`config.mk`:
```
export PLATFORM = asap7
export DESIGN_NAME = ps_bc_slct_pipe_flat
export DESIGN_NICKNAME = d
export VERILOG_FILES = /design/src/rtl/ps_bc_slct_pipe_pkg.sv /design/src/rtl/ps_bc_slct_pipe_if.sv /design/src/rtl/ps_bc_slct_pipe_di_pipe.sv /design/src/rtl/ps_bc_slct_pipe.sv /design/src/flat_wrapper.sv
export SDC_FILE = /design/constraint.sdc
export NUM_CORES = 1
export LEC_CHECK = 0
export CAP_MARGIN = 10
export CORE_AREA = 1 1 5.4 5.6
export CORNER = BC
export DETAILED_ROUTE_END_ITERATION = 16
export DIE_AREA = 0 0 6.4 6.6
export DONT_BUFFER_PORTS = 1
export PLACE_DENSITY = 0.39
export SYNTH_ARGS = -nofsm -noshare
export SYNTH_HDL_FRONTEND = slang
export SYNTH_SLANG_ARGS = --single-unit
```
`constraint.sdc`:
```
# times in ps, capacitances in fF
create_clock -name clk_dcd -period 175 [get_ports clk_dcd]
set_input_delay 17.5 -clock clk_dcd [delete_from_list [all_inputs] [get_ports clk_dcd]]
set_output_delay 17.5 -clock clk_dcd [all_outputs]
set_load 2 [all_outputs]
```
`src/rtl/ps_bc_slct_pipe_pkg.sv`:
```
// rtl/ps_bc_slct_pipe_pkg.sv - shared codes, FSM states and ureg map for the bus-connect select controller
package ps_bc_pkg;

    localparam logic [1:0] DI_DM    = 2'b00;
    localparam logic [1:0] DI_UREG  = 2'b01;
    localparam logic [1:0] DI_IMM   = 2'b10;
    localparam logic [1:0] DI_IDLE  = 2'b11;

    localparam logic [1:0] DRR_SEL0 = 2'b00;
    localparam logic [1:0] DRR_SEL1 = 2'b01;
    localparam logic [1:0] DRR_SEL2 = 2'b10;
    localparam logic [1:0] DRR_DFLT = 2'b11;

    typedef enum logic {
        S_IDLE  = 1'b0,
        S_BEAT2 = 1'b1
    } bc_state_e;

    // Callers zero-extend the address to 6 bits, so bits [5:4] are the bits above the nibble.
    function automatic logic [1:0] ureg_to_drr(input logic [5:0] addr);
        logic [1:0] res;
        res = DRR_DFLT;
        if (addr[5:4] == 2'b00) begin
            case (addr[3:0])
                4'h0:       res = DRR_SEL2;
                4'h6, 4'h7: res = DRR_SEL1;
                4'h1, 4'h2: res = DRR_SEL0;
                default:    res = DRR_DFLT;
            endcase
        end
        return res;
    endfunction

endpackage

```
`src/rtl/ps_bc_slct_pipe_if.sv`:
```
// rtl/ps_bc_slct_pipe_if.sv - decode-side signal bundle for the bus-connect select controller
interface ps_bc_slct_pipe_if #(
    parameter int UREG_AW = 4
);
    logic               ps_stall;
    logic               ps_flush;
    logic               ps_pshstck;
    logic               ps_popstck;
    logic               ps_imminst;
    logic               ps_dmimminst;
    logic               ps_dmiaddinst;
    logic               ps_dminst;
    logic               ps_urgtrnsinst;
    logic               ps_dm_wrb;
    logic               ps_dblinst;
    logic [UREG_AW-1:0] ps_ureg1_add;
    logic [UREG_AW-1:0] ps_ureg2_add;
    logic [1:0]         ps_bc_drr_slct;
    logic [1:0]         ps_bc_di_slct;
    logic               ps_bc_di_vld;
    logic               ps_bc_busy;
    logic               ps_bc_beat;

    modport master (
        output ps_stall, ps_flush, ps_pshstck, ps_popstck, ps_imminst, ps_dmimminst,
               ps_dmiaddinst, ps_dminst, ps_urgtrnsinst, ps_dm_wrb, ps_dblinst,
               ps_ureg1_add, ps_ureg2_add,
        input  ps_bc_drr_slct, ps_bc_di_slct, ps_bc_di_vld, ps_bc_busy, ps_bc_beat
    );

    modport slave (
        input  ps_stall, ps_flush, ps_pshstck, ps_popstck, ps_imminst, ps_dmimminst,
               ps_dmiaddinst, ps_dminst, ps_urgtrnsinst, ps_dm_wrb, ps_dblinst,
               ps_ureg1_add, ps_ureg2_add,
        output ps_bc_drr_slct, ps_bc_di_slct, ps_bc_di_vld, ps_bc_busy, ps_bc_beat
    );
endinterface

```
`src/rtl/ps_bc_slct_pipe_di_pipe.sv`:
```
// rtl/ps_bc_slct_pipe_di_pipe.sv - {code, live} shift pipeline with hold and clear
module ps_bc_di_pipe
    import ps_bc_pkg::*;
#(
    parameter int DEPTH = 1
) (
    input  logic       clk_dcd,
    input  logic       reset,
    input  logic       hold,
    input  logic       clear,
    input  logic [1:0] in_code,
    input  logic       in_live,
    output logic [1:0] out_code,
    output logic       out_live
);
    logic [1:0] code_q [DEPTH];
    logic       live_q [DEPTH];

    // Clear wins over hold so a flush during a stall still squashes the pipe.
    always_ff @(posedge clk_dcd) begin
        if (reset || clear) begin
            for (int i = 0; i < DEPTH; i++) begin
                code_q[i] <= DI_IDLE;
                live_q[i] <= 1'b0;
            end
        end else if (!hold) begin
            code_q[0] <= in_code;
            live_q[0] <= in_live;
            for (int i = 1; i < DEPTH; i++) begin
                code_q[i] <= code_q[i-1];
                live_q[i] <= live_q[i-1];
            end
        end
    end

    assign out_code = code_q[DEPTH-1];
    assign out_live = live_q[DEPTH-1];

endmodule

```
`src/rtl/ps_bc_slct_pipe.sv`:
```
// rtl/ps_bc_slct_pipe.sv - bus-connect DRR/DI select decode with DI pipeline; double beat under PS_BC_DBL_EN
module ps_bc_slct_pipe
    import ps_bc_pkg::*;
#(
    parameter int DI_DEPTH = 1,
    parameter int UREG_AW  = 4
) (
    input  logic              clk_dcd,
    input  logic              reset,
    ps_bc_slct_pipe_if.slave  bc
);
    logic [UREG_AW-1:0] ureg1;
    logic [UREG_AW-1:0] ureg2;
    logic [5:0]         ureg1_x;
    logic [5:0]         ureg2_x;

    logic [1:0] dec_di;
    logic [1:0] dec_drr;
    logic       dec_live;
    logic       dec_uses_ureg;
    logic [5:0] dec_addr;

    logic [1:0] pipe_code;
    logic       pipe_live;
    logic [1:0] drr_out;
    logic       busy;
    logic       beat;

    assign ureg1   = bc.ps_ureg1_add;
    assign ureg2   = bc.ps_ureg2_add;
    assign ureg1_x = 6'(ureg1);
    assign ureg2_x = 6'(ureg2);

    always_comb begin
        dec_di        = DI_IDLE;
        dec_drr       = DRR_DFLT;
        dec_live      = 1'b0;
        dec_uses_ureg = 1'b0;
        dec_addr      = 6'd0;
        if (bc.ps_imminst || bc.ps_dmimminst) begin
            dec_di   = DI_IMM;
            dec_live = 1'b1;
        end else if (bc.ps_popstck) begin
            dec_di   = DI_UREG;
            dec_drr  = DRR_SEL1;
            dec_live = 1'b1;
        end else if ((bc.ps_dminst || bc.ps_dmiaddinst) && !bc.ps_dm_wrb) begin
            dec_di   = DI_DM;
            dec_live = 1'b1;
        end else if (((bc.ps_dminst || bc.ps_dmiaddinst) && bc.ps_dm_wrb) || bc.ps_pshstck) begin
            dec_di        = DI_UREG;
            dec_addr      = ureg1_x;
            dec_drr       = ureg_to_drr(ureg1_x);
            dec_live      = 1'b1;
            dec_uses_ureg = 1'b1;
        end else if (bc.ps_urgtrnsinst) begin
            dec_di        = DI_UREG;
            dec_addr      = ureg2_x;
            dec_drr       = ureg_to_drr(ureg2_x);
            dec_live      = 1'b1;
            dec_uses_ureg = 1'b1;
        end
    end

`ifdef PS_BC_DBL_EN
    bc_state_e  state_q, state_d;
    logic [5:0] lat_addr_q, lat_addr_d;
    logic [1:0] lat_code_q, lat_code_d;

    always_ff @(posedge clk_dcd) begin
        if (reset) begin
            state_q    <= S_IDLE;
            lat_addr_q <= 6'd0;
            lat_code_q <= DI_IDLE;
        end else if (bc.ps_flush) begin
            state_q    <= S_IDLE;
        end else if (!bc.ps_stall) begin
            state_q    <= state_d;
            lat_addr_q <= lat_addr_d;
            lat_code_q <= lat_code_d;
        end
    end

    // Second beat reuses the first beat's register pair: same address with the LSB set.
    always_comb begin
        state_d    = state_q;
        lat_addr_d = lat_addr_q;
        lat_code_d = lat_code_q;
        pipe_code  = dec_di;
        pipe_live  = dec_live;
        drr_out    = dec_drr;
        busy       = 1'b0;
        beat       = 1'b0;
        case (state_q)
            S_IDLE: begin
                if (bc.ps_dblinst && dec_live && dec_uses_ureg) begin
                    state_d    = S_BEAT2;
                    lat_addr_d = dec_addr | 6'd1;
                    lat_code_d = dec_di;
                end
            end
            S_BEAT2: begin
                drr_out   = ureg_to_drr(lat_addr_q);
                pipe_code = lat_code_q;
                pipe_live = 1'b1;
                busy      = 1'b1;
                beat      = 1'b1;
                state_d   = S_IDLE;
            end
            default: state_d = S_IDLE;
        endcase
    end
`else
    logic unused_dbl;

    assign unused_dbl = ^{bc.ps_dblinst, dec_uses_ureg, dec_addr};
    assign pipe_code  = dec_di;
    assign pipe_live  = dec_live;
    assign drr_out    = dec_drr;
    assign busy       = 1'b0;
    assign beat       = 1'b0;
`endif

    ps_bc_di_pipe #(
        .DEPTH (DI_DEPTH)
    ) u_di_pipe (
        .clk_dcd  (clk_dcd),
        .reset    (reset),
        .hold     (bc.ps_stall),
        .clear    (bc.ps_flush),
        .in_code  (pipe_code),
        .in_live  (pipe_live),
        .out_code (bc.ps_bc_di_slct),
        .out_live (bc.ps_bc_di_vld)
    );

    assign bc.ps_bc_drr_slct = drr_out;
    assign bc.ps_bc_busy     = busy;
    assign bc.ps_bc_beat     = beat;

endmodule

```
`src/flat_wrapper.sv`:
```
// flat-port wrapper written by rule: the top's interface ports become plain ports
module ps_bc_slct_pipe_flat import ps_bc_pkg::*;
#(
    parameter int DI_DEPTH = 1,
    parameter int UREG_AW  = 4
)
  (clk_dcd, reset, bc_ps_stall, bc_ps_flush, bc_ps_pshstck, bc_ps_popstck, bc_ps_imminst, bc_ps_dmimminst, bc_ps_dmiaddinst, bc_ps_dminst, bc_ps_urgtrnsinst, bc_ps_dm_wrb, bc_ps_dblinst, bc_ps_ureg1_add, bc_ps_ureg2_add, bc_ps_bc_drr_slct, bc_ps_bc_di_slct, bc_ps_bc_di_vld, bc_ps_bc_busy, bc_ps_bc_beat);
  ps_bc_slct_pipe_if #(.UREG_AW(UREG_AW)) bc_i ();
  input  logic clk_dcd;
  input  logic reset;
  input wire logic [$bits(bc_i.ps_stall)-1:0] bc_ps_stall;
  input wire logic [$bits(bc_i.ps_flush)-1:0] bc_ps_flush;
  input wire logic [$bits(bc_i.ps_pshstck)-1:0] bc_ps_pshstck;
  input wire logic [$bits(bc_i.ps_popstck)-1:0] bc_ps_popstck;
  input wire logic [$bits(bc_i.ps_imminst)-1:0] bc_ps_imminst;
  input wire logic [$bits(bc_i.ps_dmimminst)-1:0] bc_ps_dmimminst;
  input wire logic [$bits(bc_i.ps_dmiaddinst)-1:0] bc_ps_dmiaddinst;
  input wire logic [$bits(bc_i.ps_dminst)-1:0] bc_ps_dminst;
  input wire logic [$bits(bc_i.ps_urgtrnsinst)-1:0] bc_ps_urgtrnsinst;
  input wire logic [$bits(bc_i.ps_dm_wrb)-1:0] bc_ps_dm_wrb;
  input wire logic [$bits(bc_i.ps_dblinst)-1:0] bc_ps_dblinst;
  input wire logic [$bits(bc_i.ps_ureg1_add)-1:0] bc_ps_ureg1_add;
  input wire logic [$bits(bc_i.ps_ureg2_add)-1:0] bc_ps_ureg2_add;
  output wire logic [$bits(bc_i.ps_bc_drr_slct)-1:0] bc_ps_bc_drr_slct;
  output wire logic [$bits(bc_i.ps_bc_di_slct)-1:0] bc_ps_bc_di_slct;
  output wire logic [$bits(bc_i.ps_bc_di_vld)-1:0] bc_ps_bc_di_vld;
  output wire logic [$bits(bc_i.ps_bc_busy)-1:0] bc_ps_bc_busy;
  output wire logic [$bits(bc_i.ps_bc_beat)-1:0] bc_ps_bc_beat;
  assign bc_i.ps_stall = bc_ps_stall;
  assign bc_i.ps_flush = bc_ps_flush;
  assign bc_i.ps_pshstck = bc_ps_pshstck;
  assign bc_i.ps_popstck = bc_ps_popstck;
  assign bc_i.ps_imminst = bc_ps_imminst;
  assign bc_i.ps_dmimminst = bc_ps_dmimminst;
  assign bc_i.ps_dmiaddinst = bc_ps_dmiaddinst;
  assign bc_i.ps_dminst = bc_ps_dminst;
  assign bc_i.ps_urgtrnsinst = bc_ps_urgtrnsinst;
  assign bc_i.ps_dm_wrb = bc_ps_dm_wrb;
  assign bc_i.ps_dblinst = bc_ps_dblinst;
  assign bc_i.ps_ureg1_add = bc_ps_ureg1_add;
  assign bc_i.ps_ureg2_add = bc_ps_ureg2_add;
  assign bc_ps_bc_drr_slct = bc_i.ps_bc_drr_slct;
  assign bc_ps_bc_di_slct = bc_i.ps_bc_di_slct;
  assign bc_ps_bc_di_vld = bc_i.ps_bc_di_vld;
  assign bc_ps_bc_busy = bc_i.ps_bc_busy;
  assign bc_ps_bc_beat = bc_i.ps_bc_beat;
  ps_bc_slct_pipe #(.DI_DEPTH(DI_DEPTH), .UREG_AW(UREG_AW)) u_core (.clk_dcd(clk_dcd), .reset(reset), .bc(bc_i));
endmodule
```
==> impl_metrics.py, run 1 <==
metrics = {
    "critical_path": {
        "reg2reg_to": "u_core.u_di_pipe.code_q[0][0]",
        "rrSetupSlack_ps": 81,
        "worst_ep_required_time_ps": 158,
        "rr_startpoint": "u_core.u_di_pipe.code_q[0][0]",
        "r2r_cells": 3,
        "crit_type": "in2out",
        "start_kind": "input port",
        "crit_path_end": "bc_ps_bc_drr_slct[1]",
        "cp_max_fo": 3,
        "crit_path_start": "bc_ps_dminst",
        "crit_path_end_kind": "primary output",
        "cp.arrival_ps": 102,
    },
    "sta": {
        "slew_headroom": 0.935,
        "period_minus_slack_ps": 119,
        "hold_viol_final": 0,
        "fmax_mhz": 8400,
        "drv_slew": 0,
        "rsz0062_at_grt": "false",
        "worst_pin_slew_ps": 20.9,
        "period_share": 0.680,
        "setup_viol": 0,
        "worst_hold_slack_ps": 0.782,
        "fin_tns_setup_ps": 0,
        "fin_skew_ps": 0,
    },
    "yosys": {
        "synth_top_area_frac": 0.194,
        "yosys_warnings": 1,
        "ys_types": 19,
        "netlist_area_um2": 4.51,
        "ys_ff_latch": 3,
        "yosys.area.top_type": "DFFHQNx1",
        "synth_area_leaders": "DFFHQNx1 19%, INVx1 9.7%, OR3x1 9.7%",
        "seq_area_frac_synth": 0.194,
        "syn_area_per_cell_um2": 0.102,
        "syn_inst": 44,
    },
    "grt": {
        "grt_pass1_vias": 413,
        "grt_pass1_wl_um": 169,
        "gr-usage-all-layers": 0.0336,
        "globalRouteOverflowTotal": 0,
        "grt_max_degree": 6,
    },
    "routing": {
        "vias": 376,
        "viasPerCell": 4.64,
        "drt-initial-drc-count": 4,
        "drc": 0,
        "drt-total-wl_um": 106,
        "firstDrtPassIters": 2,
        "postRouteAntennaNets": 0,
        "routedWlPerCell_um": 1.31,
    },
    "flow_run": {
        "maxCapViolations": 0,
    },
    "clocking": {
        "cts.sinks": 3,
        "postCtsSetupBuffers": 0,
        "htree_levels": 1,
        "clk_latency_ps": 25,
        "max-clock-path-buffers": 2,
        "cts_resized": 0,
        "cts_root_buffer": "BUFx2",
        "clk_pin_slew_ps": 7,
        "cts_tree": "done",
        "cts_buffers": 3,
        "ctsHoldBuffers": 2,
    },
    "layout": {
        "layout-drive-gt1-share": 0.224,
        "finalNetCount": 71,
        "areaGrowthSynthToFinish_pct": 28.2,
        "antenna_cells": 0,
    },
    "power_and_ir_drop": {
        "p_leak_nw": 2.75,
        "intPower_mw": 0.0660,
        "swShare": 0.257,
        "cellPowerDensity_nw_per_um2": 15400,
        "pwr-share-comb": 0.205,
        "pwr-share-seq": 0.313,
        "irDropWorstVdd_v": 0.00237,
        "pwr-share-clk": 0.482,
        "switchingPower_mw": 0.0228,
    },
    "die": {
        "die-area_um2": 42.2,
        "die_y_um": 6.60,
        "rows": 16,
        "ioPinCount": 28,
        "fp.coreArea_um2": 18.9,
        "die_x_um": 6.40,
        "initial_utilization": 0.238,
    },
    "place": {
        "dp_hpwl_um": 97.4,
        "globalplace.congestion": 0.479,
        "io_buffers": 0,
    },
    "outcome": {
        "status": "completed",
    },
    "hold_path": {
        "hold_class": "in2reg",
    },
}
==> critical path, stage by stage <==
cell	delay (ps)
OA21x2	17
OR4x1	31
AO21x1	19
AO31x2	16
==> per-stage QoR <==
step	instances	power, mW	setup WS (ps)	area [um^2]	utilization
2_1_floorplan	45	0.0454	59.2	4.55	-
3_3_place_gp	75	0.0455	55.2	5.34	0.282
3_5_place_dp	75	0.0455	55.4	5.34	0.282
4_1_cts	81	0.0895	55.4	5.77	0.306
5_1_grt	81	0.0918	54.2	5.77	0.306
6_report	81	0.0889	55.9	5.77	0.306
==> flip-flops by register name (all words and copies together) (netlist names) <==
signal and count:
u_core.u_di_pipe.live_q 1, u_core.u_di_pipe.code_q 2
==> cell usage after synthesis <==
library cell / count
AND3x1: 1
DFFHQNx1: 3
OR4x1: 2
OAI22x1: 1
NAND2x1: 2
BUFx2: 2
AOI22x1: 1
AO21x1: 4
AND2x2: 1
OR5x1: 1
TIELOx1: 1
OA21x2: 2
AO31x2: 1
AOI211x1: 1
NOR2x1: 2
INVx1: 10
OR3x1: 5
OAI21x1: 3
OA211x2: 1
==> per-layer routing <==
layer,global-route usage,vias up,wire (um)
M1,-,158,-
M2,0.0506,175,29
M3,0.0579,29,43
M4,0.0275,14,21
M5,0.0335,0,12
M6,0,0,0
M7,0,-,0
==> logic make-up (layout without fill, tap and decap cells) <==
logic type,count (synthesis),after routing,share of synthesized area
buffers and inverters,12,16,0.129
DFF,3,3,0.194
AOI/OAI and AO/OA,14,14,0.382
and+or+nand+nor,14,14,0.285
other,1,2,0.00971
==> area by class of cell <==
class / instances / area, um^2
fill: 106 / 13.1
multi-input combinational: 28 / 3.00
tap: 32 / 0.933
sequential: 3 / 0.875
inverter: 10 / 0.437
clock buffer: 4 / 0.292
timing repair buffer: 2 / 0.146
tie: 2 / 0.0875
==> how the worst min path moves through the flow <==
stage	start	endpoint	slack, ps	cells after the start
after floorplan	reset	u_core.u_di_pipe.live_q[0]	23	2
final	bc_ps_flush	u_core.u_di_pipe.code_q[0][1]	0.8	1
after CTS	bc_ps_flush	u_core.u_di_pipe.code_q[0][1]	0.6	1
after global routing	bc_ps_flush	u_core.u_di_pipe.code_q[0][1]	0.7	1
after detailed placement	reset	u_core.u_di_pipe.live_q[0]	24	2
after global placement	reset	u_core.u_di_pipe.live_q[0]	24	2
==> power by group through the flow <==
stage | logic (mW) | clock network [mW] | registers, mW
4_1_cts | 0.0184 | 0.0433 | 0.0278
3_3_place_gp | 0.0172 | 0 | 0.0283
5_1_grt | 0.0192 | 0.0448 | 0.0278
6_report | 0.0182 | 0.0429 | 0.0278
2_1_floorplan | 0.0172 | 0 | 0.0282
3_5_place_dp | 0.0172 | 0 | 0.0283
==> cell usage in the layout (no fill, tap or decap), types with 2 or more instances in the layout <==
cell / n
OAI21x1: 3
TIELOx1: 2
BUFx2: 6
NAND2x1: 2
DFFHQNx1: 3
OR3x1: 5
OA21x2: 2
INVx1: 10
AO21x1: 4
OR4x1: 2
NOR2x1: 2
Note: power is estimated with default switching activity, not from simulation.
==> inputs of run 2 (changes only) <==
--- a/config.mk
+++ b/config.mk
@@ -5,13 +5,14 @@
 export SDC_FILE = /design/constraint.sdc
 export NUM_CORES = 1
 export LEC_CHECK = 0
+export ABC_AREA = 1
 export CAP_MARGIN = 10
-export CORE_AREA = 1 1 5.4 5.6
+export CORE_AREA = 1 1 5.8 6
 export CORNER = BC
 export DETAILED_ROUTE_END_ITERATION = 16
-export DIE_AREA = 0 0 6.4 6.6
+export DIE_AREA = 0 0 6.8 7
 export DONT_BUFFER_PORTS = 1
-export PLACE_DENSITY = 0.39
+export PLACE_DENSITY = 0.4
 export SYNTH_ARGS = -nofsm -noshare
 export SYNTH_HDL_FRONTEND = slang
 export SYNTH_SLANG_ARGS = --single-unit
==> constraint.sdc (replaced) <==
# times in ps, capacitances in fF
create_clock -name clk_dcd -period 118 [get_ports clk_dcd]
set_input_delay 11.8 -clock clk_dcd [delete_from_list [all_inputs] [get_ports clk_dcd]]
set_output_delay 11.8 -clock clk_dcd [all_outputs]
set_load 2 [all_outputs]
==> run 2 against run 1 <==
Compared with the run above: clock skew did not move; total power rose by 60%; die area grew 13%; synthesized area up 22%; combinational power up 100%; first-iteration DRC count fell by 25%; largest cell class unchanged; non-clock buffer count is 1 lower.
==> impl_metrics.py, run 2 <==
metrics = {
    "critical_path": {
        "worst_ep_required_time_ps": 106,
        "cp.arrival_ps": 78,
        "cp_max_fo": 2,
        "start_kind": "flip-flop",
        "crit_path_start": "u_core.u_di_pipe.code_q[0][0]",
        "rrSetupSlack_ps": 42,
        "path_depth": 1,
        "reg2reg_to": "u_core.u_di_pipe.code_q[0][1]",
        "rr_startpoint": "u_core.u_di_pipe.code_q[0][1]",
        "crit_type": "reg2out",
        "crit_chain": "INVx1",
        "r2r_cells": 2,
        "slowest_delay_ps": 39,
        "slowest_stage": "DFFHQNx1",
        "crit_path_end_kind": "primary output",
        "cpLargestDelayFamily": "flip-flops",
        "cp.buffers_inverters": 1,
        "crit_path_end": "bc_ps_bc_di_slct[0]",
    },
    "routing": {
        "drt-total-wl_um": 102,
        "postRouteAntennaNets": 0,
        "drc": 0,
        "drt-initial-drc-count": 3,
        "routedWlPerCell_um": 1.07,
        "vias": 408,
        "firstDrtPassIters": 2,
        "viasPerCell": 4.29,
    },
    "power_and_ir_drop": {
        "swShare": 0.299,
        "p_leak_nw": 3.45,
        "pwr-share-clk": 0.448,
        "pwr-share-seq": 0.292,
        "switchingPower_mw": 0.0424,
        "pwr-share-comb": 0.261,
        "intPower_mw": 0.0994,
        "power_mw": 0.142,
        "cellPowerDensity_nw_per_um2": 20800,
        "irDropWorstVdd_v": 0.00598,
    },
    "grt": {
        "grt_pass1_wl_um": 169,
        "gr-usage-all-layers": 0.0302,
        "busiest_layer": "M3",
        "globalRouteOverflowTotal": 0,
        "grt_pass1_vias": 446,
        "use_m3": 0.0522,
        "grtUsagem4": 0.0306,
        "gr-usage-m2": 0.0435,
        "grt_max_degree": 5,
    },
    "sta": {
        "fmax_mhz": 11200,
        "setup_viol": 0,
        "period_share": 0.758,
        "setup_slack_ps": 28.6,
        "fin_tns_setup_ps": 0,
        "drv_slew": 0,
        "fin_skew_ps": 0,
        "hold_viol_final": 0,
        "worst_pin_slew_ps": 33.6,
        "period_minus_slack_ps": 89.4,
        "slew_headroom": 0.895,
        "rsz0062_at_grt": "false",
    },
    "die": {
        "ioPinCount": 28,
        "die_x_um": 6.80,
        "rows": 18,
        "initial_utilization": 0.238,
        "die-area_um2": 47.6,
        "die_y_um": 7,
        "fp.coreArea_um2": 23.1,
    },
    "layout": {
        "antenna_cells": 0,
        "final_common_cell": "INVx1",
        "layout_common_cells": "13 x INVx1, 7 x OAI21x1, 7 x NAND2x1, 6 x NOR2x1, 5 x BUFx2",
        "top_register": "u_core.u_di_pipe.code_q",
        "reg_top3": "u_core.u_di_pipe.code_q: 2 flops, u_core.u_di_pipe.live_q: 1 flops",
        "finalNetCount": 81,
        "areaGrowthSynthToFinish_pct": 23.9,
        "stdcell_area_um2": 6.81,
        "largest_register_ffs": 2,
        "fin_cells": 95,
        "layout-drive-gt1-share": 0.203,
    },
    "clocking": {
        "cts.sinks": 3,
        "cts_tree": "done",
        "postCtsSetupBuffers": 0,
        "max-clock-path-buffers": 2,
        "clk_latency_ps": 25,
        "htree_levels": 1,
        "clk_pin_slew_ps": 7,
        "cts_buffers": 3,
        "cts_root_buffer": "BUFx2",
    },
    "place": {
        "dp_hpwl_um": 97.7,
        "placed_cell_area_um2": 6.44,
        "pre_cts_ws_ps": 27.4,
        "io_buffers": 0,
        "globalplace.congestion": 0.480,
        "dp.cells": 90,
    },
    "yosys": {
        "yosys-top-cells-count": "13 x INVx1, 7 x NAND2x1, 7 x OAI21x1",
        "synth_ff_type": "DFFHQNx1",
        "ys_ff_latch": 3,
        "netlist_area_um2": 5.50,
        "yosys_warnings": 1,
        "synth_area_leaders": "DFFHQNx1 16%, OAI21x1 15%, NAND2x1 11%",
        "yosys.area.top_type": "DFFHQNx1",
        "syn_inst": 55,
        "synth_top_area_frac": 0.159,
        "ys_types": 18,
        "synth.most_common_cell": "INVx1",
        "syn_area_per_cell_um2": 0.0999,
        "async_flop_share": 0,
        "seq_area_frac_synth": 0.159,
    },
    "outcome": {
        "status": "completed",
    },
    "hold_path": {
        "hold_class": "in2reg",
        "whs_path_depth": 3,
    },
    "flow_run": {
        "maxCapViolations": 0,
    },
}
[run 2: cell types whose count changed after synthesis, sizes merged, moves of 2 or more]
cell,previous run,this run
OR4,2,0
XOR2,0,2
OR3,5,0
NOR2,2,6
NAND2,2,7
AOI21,0,2
AND3,1,3
AO21,4,0
INV,10,15
OAI21,3,7
NAND3,0,2
[run 2: worst reg2reg max path: stages, from the launching register on]
cell	delay [ps]
DFFHQNx1	38
NAND2x1	12
OA21x2	16
[run 2: cell families (layout without fill, tap and decap cells)]
group,after synthesis,after routing,share of synthesized area
flops,3,3,0.159
xor+xnor,2,2,0.0584
buf+inv,17,20,0.159
simple gates,21,21,0.379
compound gates,11,11,0.236
other cells,1,2,0.00796
[run 2: layout make-up]
type / instances / area (um^2)
tap: 36 / 1.05
inverter: 15 / 0.729
timing repair buffer: 1 / 0.0729
multi-input combinational: 34 / 3.70
fill: 133 / 16.3
tie: 2 / 0.0875
sequential: 3 / 0.875
clock buffer: 4 / 0.292
[run 2: metrics by stage]
stage,hold WS [ps],util
after floorplan,17.4,-
after global routing,1.39,0.295
after CTS,0.802,0.295
final,0.402,0.295
after detailed placement,18.9,0.279
after global placement,19.1,0.279
[run 2: power by group through the flow]
stage	sequential, mW	combinational [mW]	clock, mW
global route	0.0414	0.0393	0.0673
global placement	0.0421	0.0365	0
floorplan	0.0420	0.0359	0
finish	0.0414	0.0369	0.0635
CTS	0.0414	0.0375	0.0648
detailed placement	0.0421	0.0365	0
[run 2: repair_timing]
action / 4_1_cts / 5_1_grt
gates resized for setup: 0 / 0
hold buffers: 1 / 0
hold endpoints to repair: 1 / 0
setup endpoints to repair: 0 / 0
[run 2: worst min-delay path by stage]
| stage | to | slack [ps] | from |
|---|---|---|---|
| final | u_core.u_di_pipe.code_q[0][0] | 0.4 | bc_ps_dmimminst |
| after global placement | u_core.u_di_pipe.code_q[0][0] | 19 | bc_ps_popstck |
| after CTS | u_core.u_di_pipe.code_q[0][0] | 0.8 | bc_ps_dmimminst |
| after detailed placement | u_core.u_di_pipe.code_q[0][0] | 19 | bc_ps_popstck |
| after floorplan | u_core.u_di_pipe.code_q[0][0] | 17 | bc_ps_popstck |
| after global routing | u_core.u_di_pipe.code_q[0][0] | 1 | bc_ps_dmimminst |
[run 2: routing by layer]
| layer | routed length [um] | up-vias |
|---|---|---|
| M1 | - | 172 |
| M5 | 15 | 0 |
| M3 | 41 | 37 |
| M2 | 25 | 180 |
| M7 | 0 | - |
| M6 | 0 | 0 |
| M4 | 20 | 19 |
==> inputs of run 3 (changes only) <==
--- a/config.mk
+++ b/config.mk
@@ -12,7 +12,7 @@
 export DETAILED_ROUTE_END_ITERATION = 16
 export DIE_AREA = 0 0 6.8 7
 export DONT_BUFFER_PORTS = 1
-export PLACE_DENSITY = 0.4
+export PLACE_DENSITY = 0.41
 export SYNTH_ARGS = -nofsm -noshare
 export SYNTH_HDL_FRONTEND = slang
 export SYNTH_SLANG_ARGS = --single-unit
==> constraint.sdc (replaced) <==
# times in ps, capacitances in fF
create_clock -name clk_dcd -period 80 [get_ports clk_dcd]
set_input_delay 8 -clock clk_dcd [delete_from_list [all_inputs] [get_ports clk_dcd]]
set_output_delay 8 -clock clk_dcd [all_outputs]
set_load 2 [all_outputs]
==> run 3 against run 2 <==
Compared with the run above: the flow now finishes with violations (setup timing); worst setup slack lost 40 ps; global-route usage grew 0.33 points; clock power grew 49%; via count grew 11%; sequential power grew 47%; register-to-register slack lost 47 ps; non-clock buffer count grew 10; clock skew is the same; count of clock-buffer cells in the layout is the same; sequential cell count is the same; utilization grew 4.0 points.
==> impl_metrics.py, run 3 (synthesized netlist as in run 2, its figures left out) <==
metrics = {
    "sta": {
        "fin_tns_setup_ps": -31.0,
        "rsz0062_at_grt": "true",
        "hold_viol_final": 0,
        "fin_skew_ps": 0,
        "drv_slew": 0,
        "setup_viol": 5,
        "period_share": 1.14,
        "worst_pin_slew_ps": 34.1,
        "worst_hold_slack_ps": 0.186,
        "fmax_mhz": 10900,
        "setup_slack_ps": -11.5,
        "period_minus_slack_ps": 91.5,
        "slew_headroom": 0.893,
    },
    "die": {
        "fp.coreArea_um2": 23.1,
        "ioPinCount": 28,
        "rows": 18,
        "die-area_um2": 47.6,
        "die_y_um": 7,
        "initial_utilization": 0.238,
        "die_x_um": 6.80,
    },
    "routing": {
        "viasPerCell": 4.32,
        "routedWlPerCell_um": 1.02,
        "wl_m2_um": 28,
        "firstDrtPassIters": 2,
        "wl_m4_um": 14,
        "drt-total-wl_um": 107,
        "postRouteAntennaNets": 0,
        "drt-initial-drc-count": 4,
        "vias": 454,
        "drc": 0,
        "dr_wl_m3_um": 48,
    },
    "critical_path": {
        "cp.buffers_inverters": 2,
        "r2r_cells": 3,
        "rr_startpoint": "u_core.u_di_pipe.code_q[0][1]",
        "reg2reg_to": "u_core.u_di_pipe.code_q[0][1]",
        "crit_type": "reg2out",
        "cp.arrival_ps": 84,
        "cp_max_fo": 2,
        "start_kind": "flip-flop",
        "rrSetupSlack_ps": -6,
        "worst_ep_required_time_ps": 72,
        "cpLargestDelayFamily": "flip-flops",
        "crit_path_end_kind": "primary output",
        "slowest_stage": "DFFHQNx1",
        "slowest_delay_ps": 36,
        "crit_chain": "BUFx3 -> INVx2",
    },
    "hold_path": {
        "hold_class": "in2reg",
        "whs_endpoint": "u_core.u_di_pipe.live_q[0]",
        "hold_start": "bc_ps_urgtrnsinst",
        "whs_path_depth": 4,
    },
    "layout": {
        "multi_input_area_um2": 3.76,
        "layout_common_cells": "11 x INVx1, 8 x BUFx3, 7 x OAI21x1, 7 x BUFx2",
        "reg_top3": "u_core.u_di_pipe.code_q: 2 flops, u_core.u_di_pipe.live_q: 1 flops",
        "final_util": 0.335,
        "largest_register_ffs": 2,
        "regArea_um2": 0.875,
        "fill_cells": 132,
        "finalNetCount": 91,
        "top_register": "u_core.u_di_pipe.code_q",
        "final_common_cell": "INVx1",
        "antenna_cells": 0,
        "areaGrowthSynthToFinish_pct": 40.8,
        "layout-drive-gt1-share": 0.362,
    },
    "power_and_ir_drop": {
        "p_leak_nw": 4.35,
        "irDropWorstVdd_v": 0.00872,
        "cellPowerDensity_nw_per_um2": 29000,
    },
    "clocking": {
        "cts_tree": "done",
        "htree_levels": 1,
        "cts.sinks": 3,
        "cts_buffers": 3,
        "clk_latency_ps": 25,
        "max-clock-path-buffers": 2,
        "clk_pin_slew_ps": 7,
        "cts_root_buffer": "BUFx2",
    },
    "place": {
        "dp_hpwl_um": 98,
        "globalplace.congestion": 0.470,
        "io_buffers": 0,
    },
    "grt": {
        "grt_pass1_wl_um": 185,
        "gr-usage-all-layers": 0.0335,
        "grt_pass1_vias": 501,
        "grt_max_degree": 5,
        "globalRouteOverflowTotal": 0,
    },
    "outcome": {
        "status": "finished, violations left",
        "violations": "setup timing",
    },
    "flow_run": {
        "maxCapViolations": 0,
    },
}
## run 3: cell types whose count changed in the layout (fill, tap and decap cells not counted), sizes merged
cell,previous run,this run
BUF,5,15
## run 3: power by group
group	internal (mW)	leakage, nW	switching (mW)	total, mW
Clock	0.0652	0.174	0.0295	0.0946
Sequential	0.0598	0.419	0.000943	0.0607
Combinational	0.0319	3.76	0.0369	0.0688
Total	0.157	4.35	0.0673	0.224
## run 3: worst reg2reg max path, stage delays in order (launching register included)
cell and delay, ps:
DFFHQNx1 36, BUFx3 16, NAND2x1 8, OA21x2 16
## run 3: metal layers
metal / global-route usage / share of wire / vias to the layer above
M5: 0.0319 / 0.14 / 0
M4: 0.0250 / 0.13 / 21
M2: 0.0501 / 0.26 / 208
M7: 0 / 0 / -
M6: 0 / 0 / 0
M1: - / - / 192
M3: 0.0601 / 0.45 / 33
## run 3: layout make-up
class                      instances  area share
multi-input combinational         34       0.486
tap                               36       0.136
timing repair buffer              11       0.119
sequential                         3       0.113
inverter                          15      0.0979
clock buffer                       4      0.0377
tie                                2      0.0113
## run 3: how the worst max path moves through the flow
stage | start | end | slack [ps] | depth (start not counted)
after global placement | bc_ps_dmiaddinst | u_core.u_di_pipe.code_q[0][1] | -0.8 | 4
after global routing | u_core.u_di_pipe.code_q[0][1] | bc_ps_bc_di_slct[1] | -16 | 2
after CTS | u_core.u_di_pipe.code_q[0][1] | bc_ps_bc_di_slct[1] | -12 | 2
after detailed placement | bc_ps_dmiaddinst | bc_ps_bc_drr_slct[1] | -1 | 5
after floorplan | bc_ps_dmiaddinst | u_core.u_di_pipe.code_q[0][1] | 1 | 4
final | u_core.u_di_pipe.code_q[0][1] | bc_ps_bc_di_slct[1] | -11 | 2
## run 3: repair_timing
item / CTS / global route
setup endpoints to repair: 4 / 6
pin swaps: 3 / 4
resized for setup: 2 / 1
hold endpoints to repair: 2 / 0
setup buffers: 3 / 1
hold buffers: 3 / 0
## run 3: through the flow
| step | setup WS [ps] | cells | instance area, um^2 | total power [mW] |
|---|---|---|---|---|
| floorplan | 0.981 | 56 | 5.54 | 0.115 |
| global placement | -0.828 | 94 | 6.79 | 0.121 |
| detailed placement | -1.31 | 94 | 6.79 | 0.121 |
| CTS | -12.2 | 104 | 7.64 | 0.225 |
| global route | -15.9 | 105 | 7.74 | 0.236 |
| finish | -11.5 | 105 | 7.74 | 0.224 |
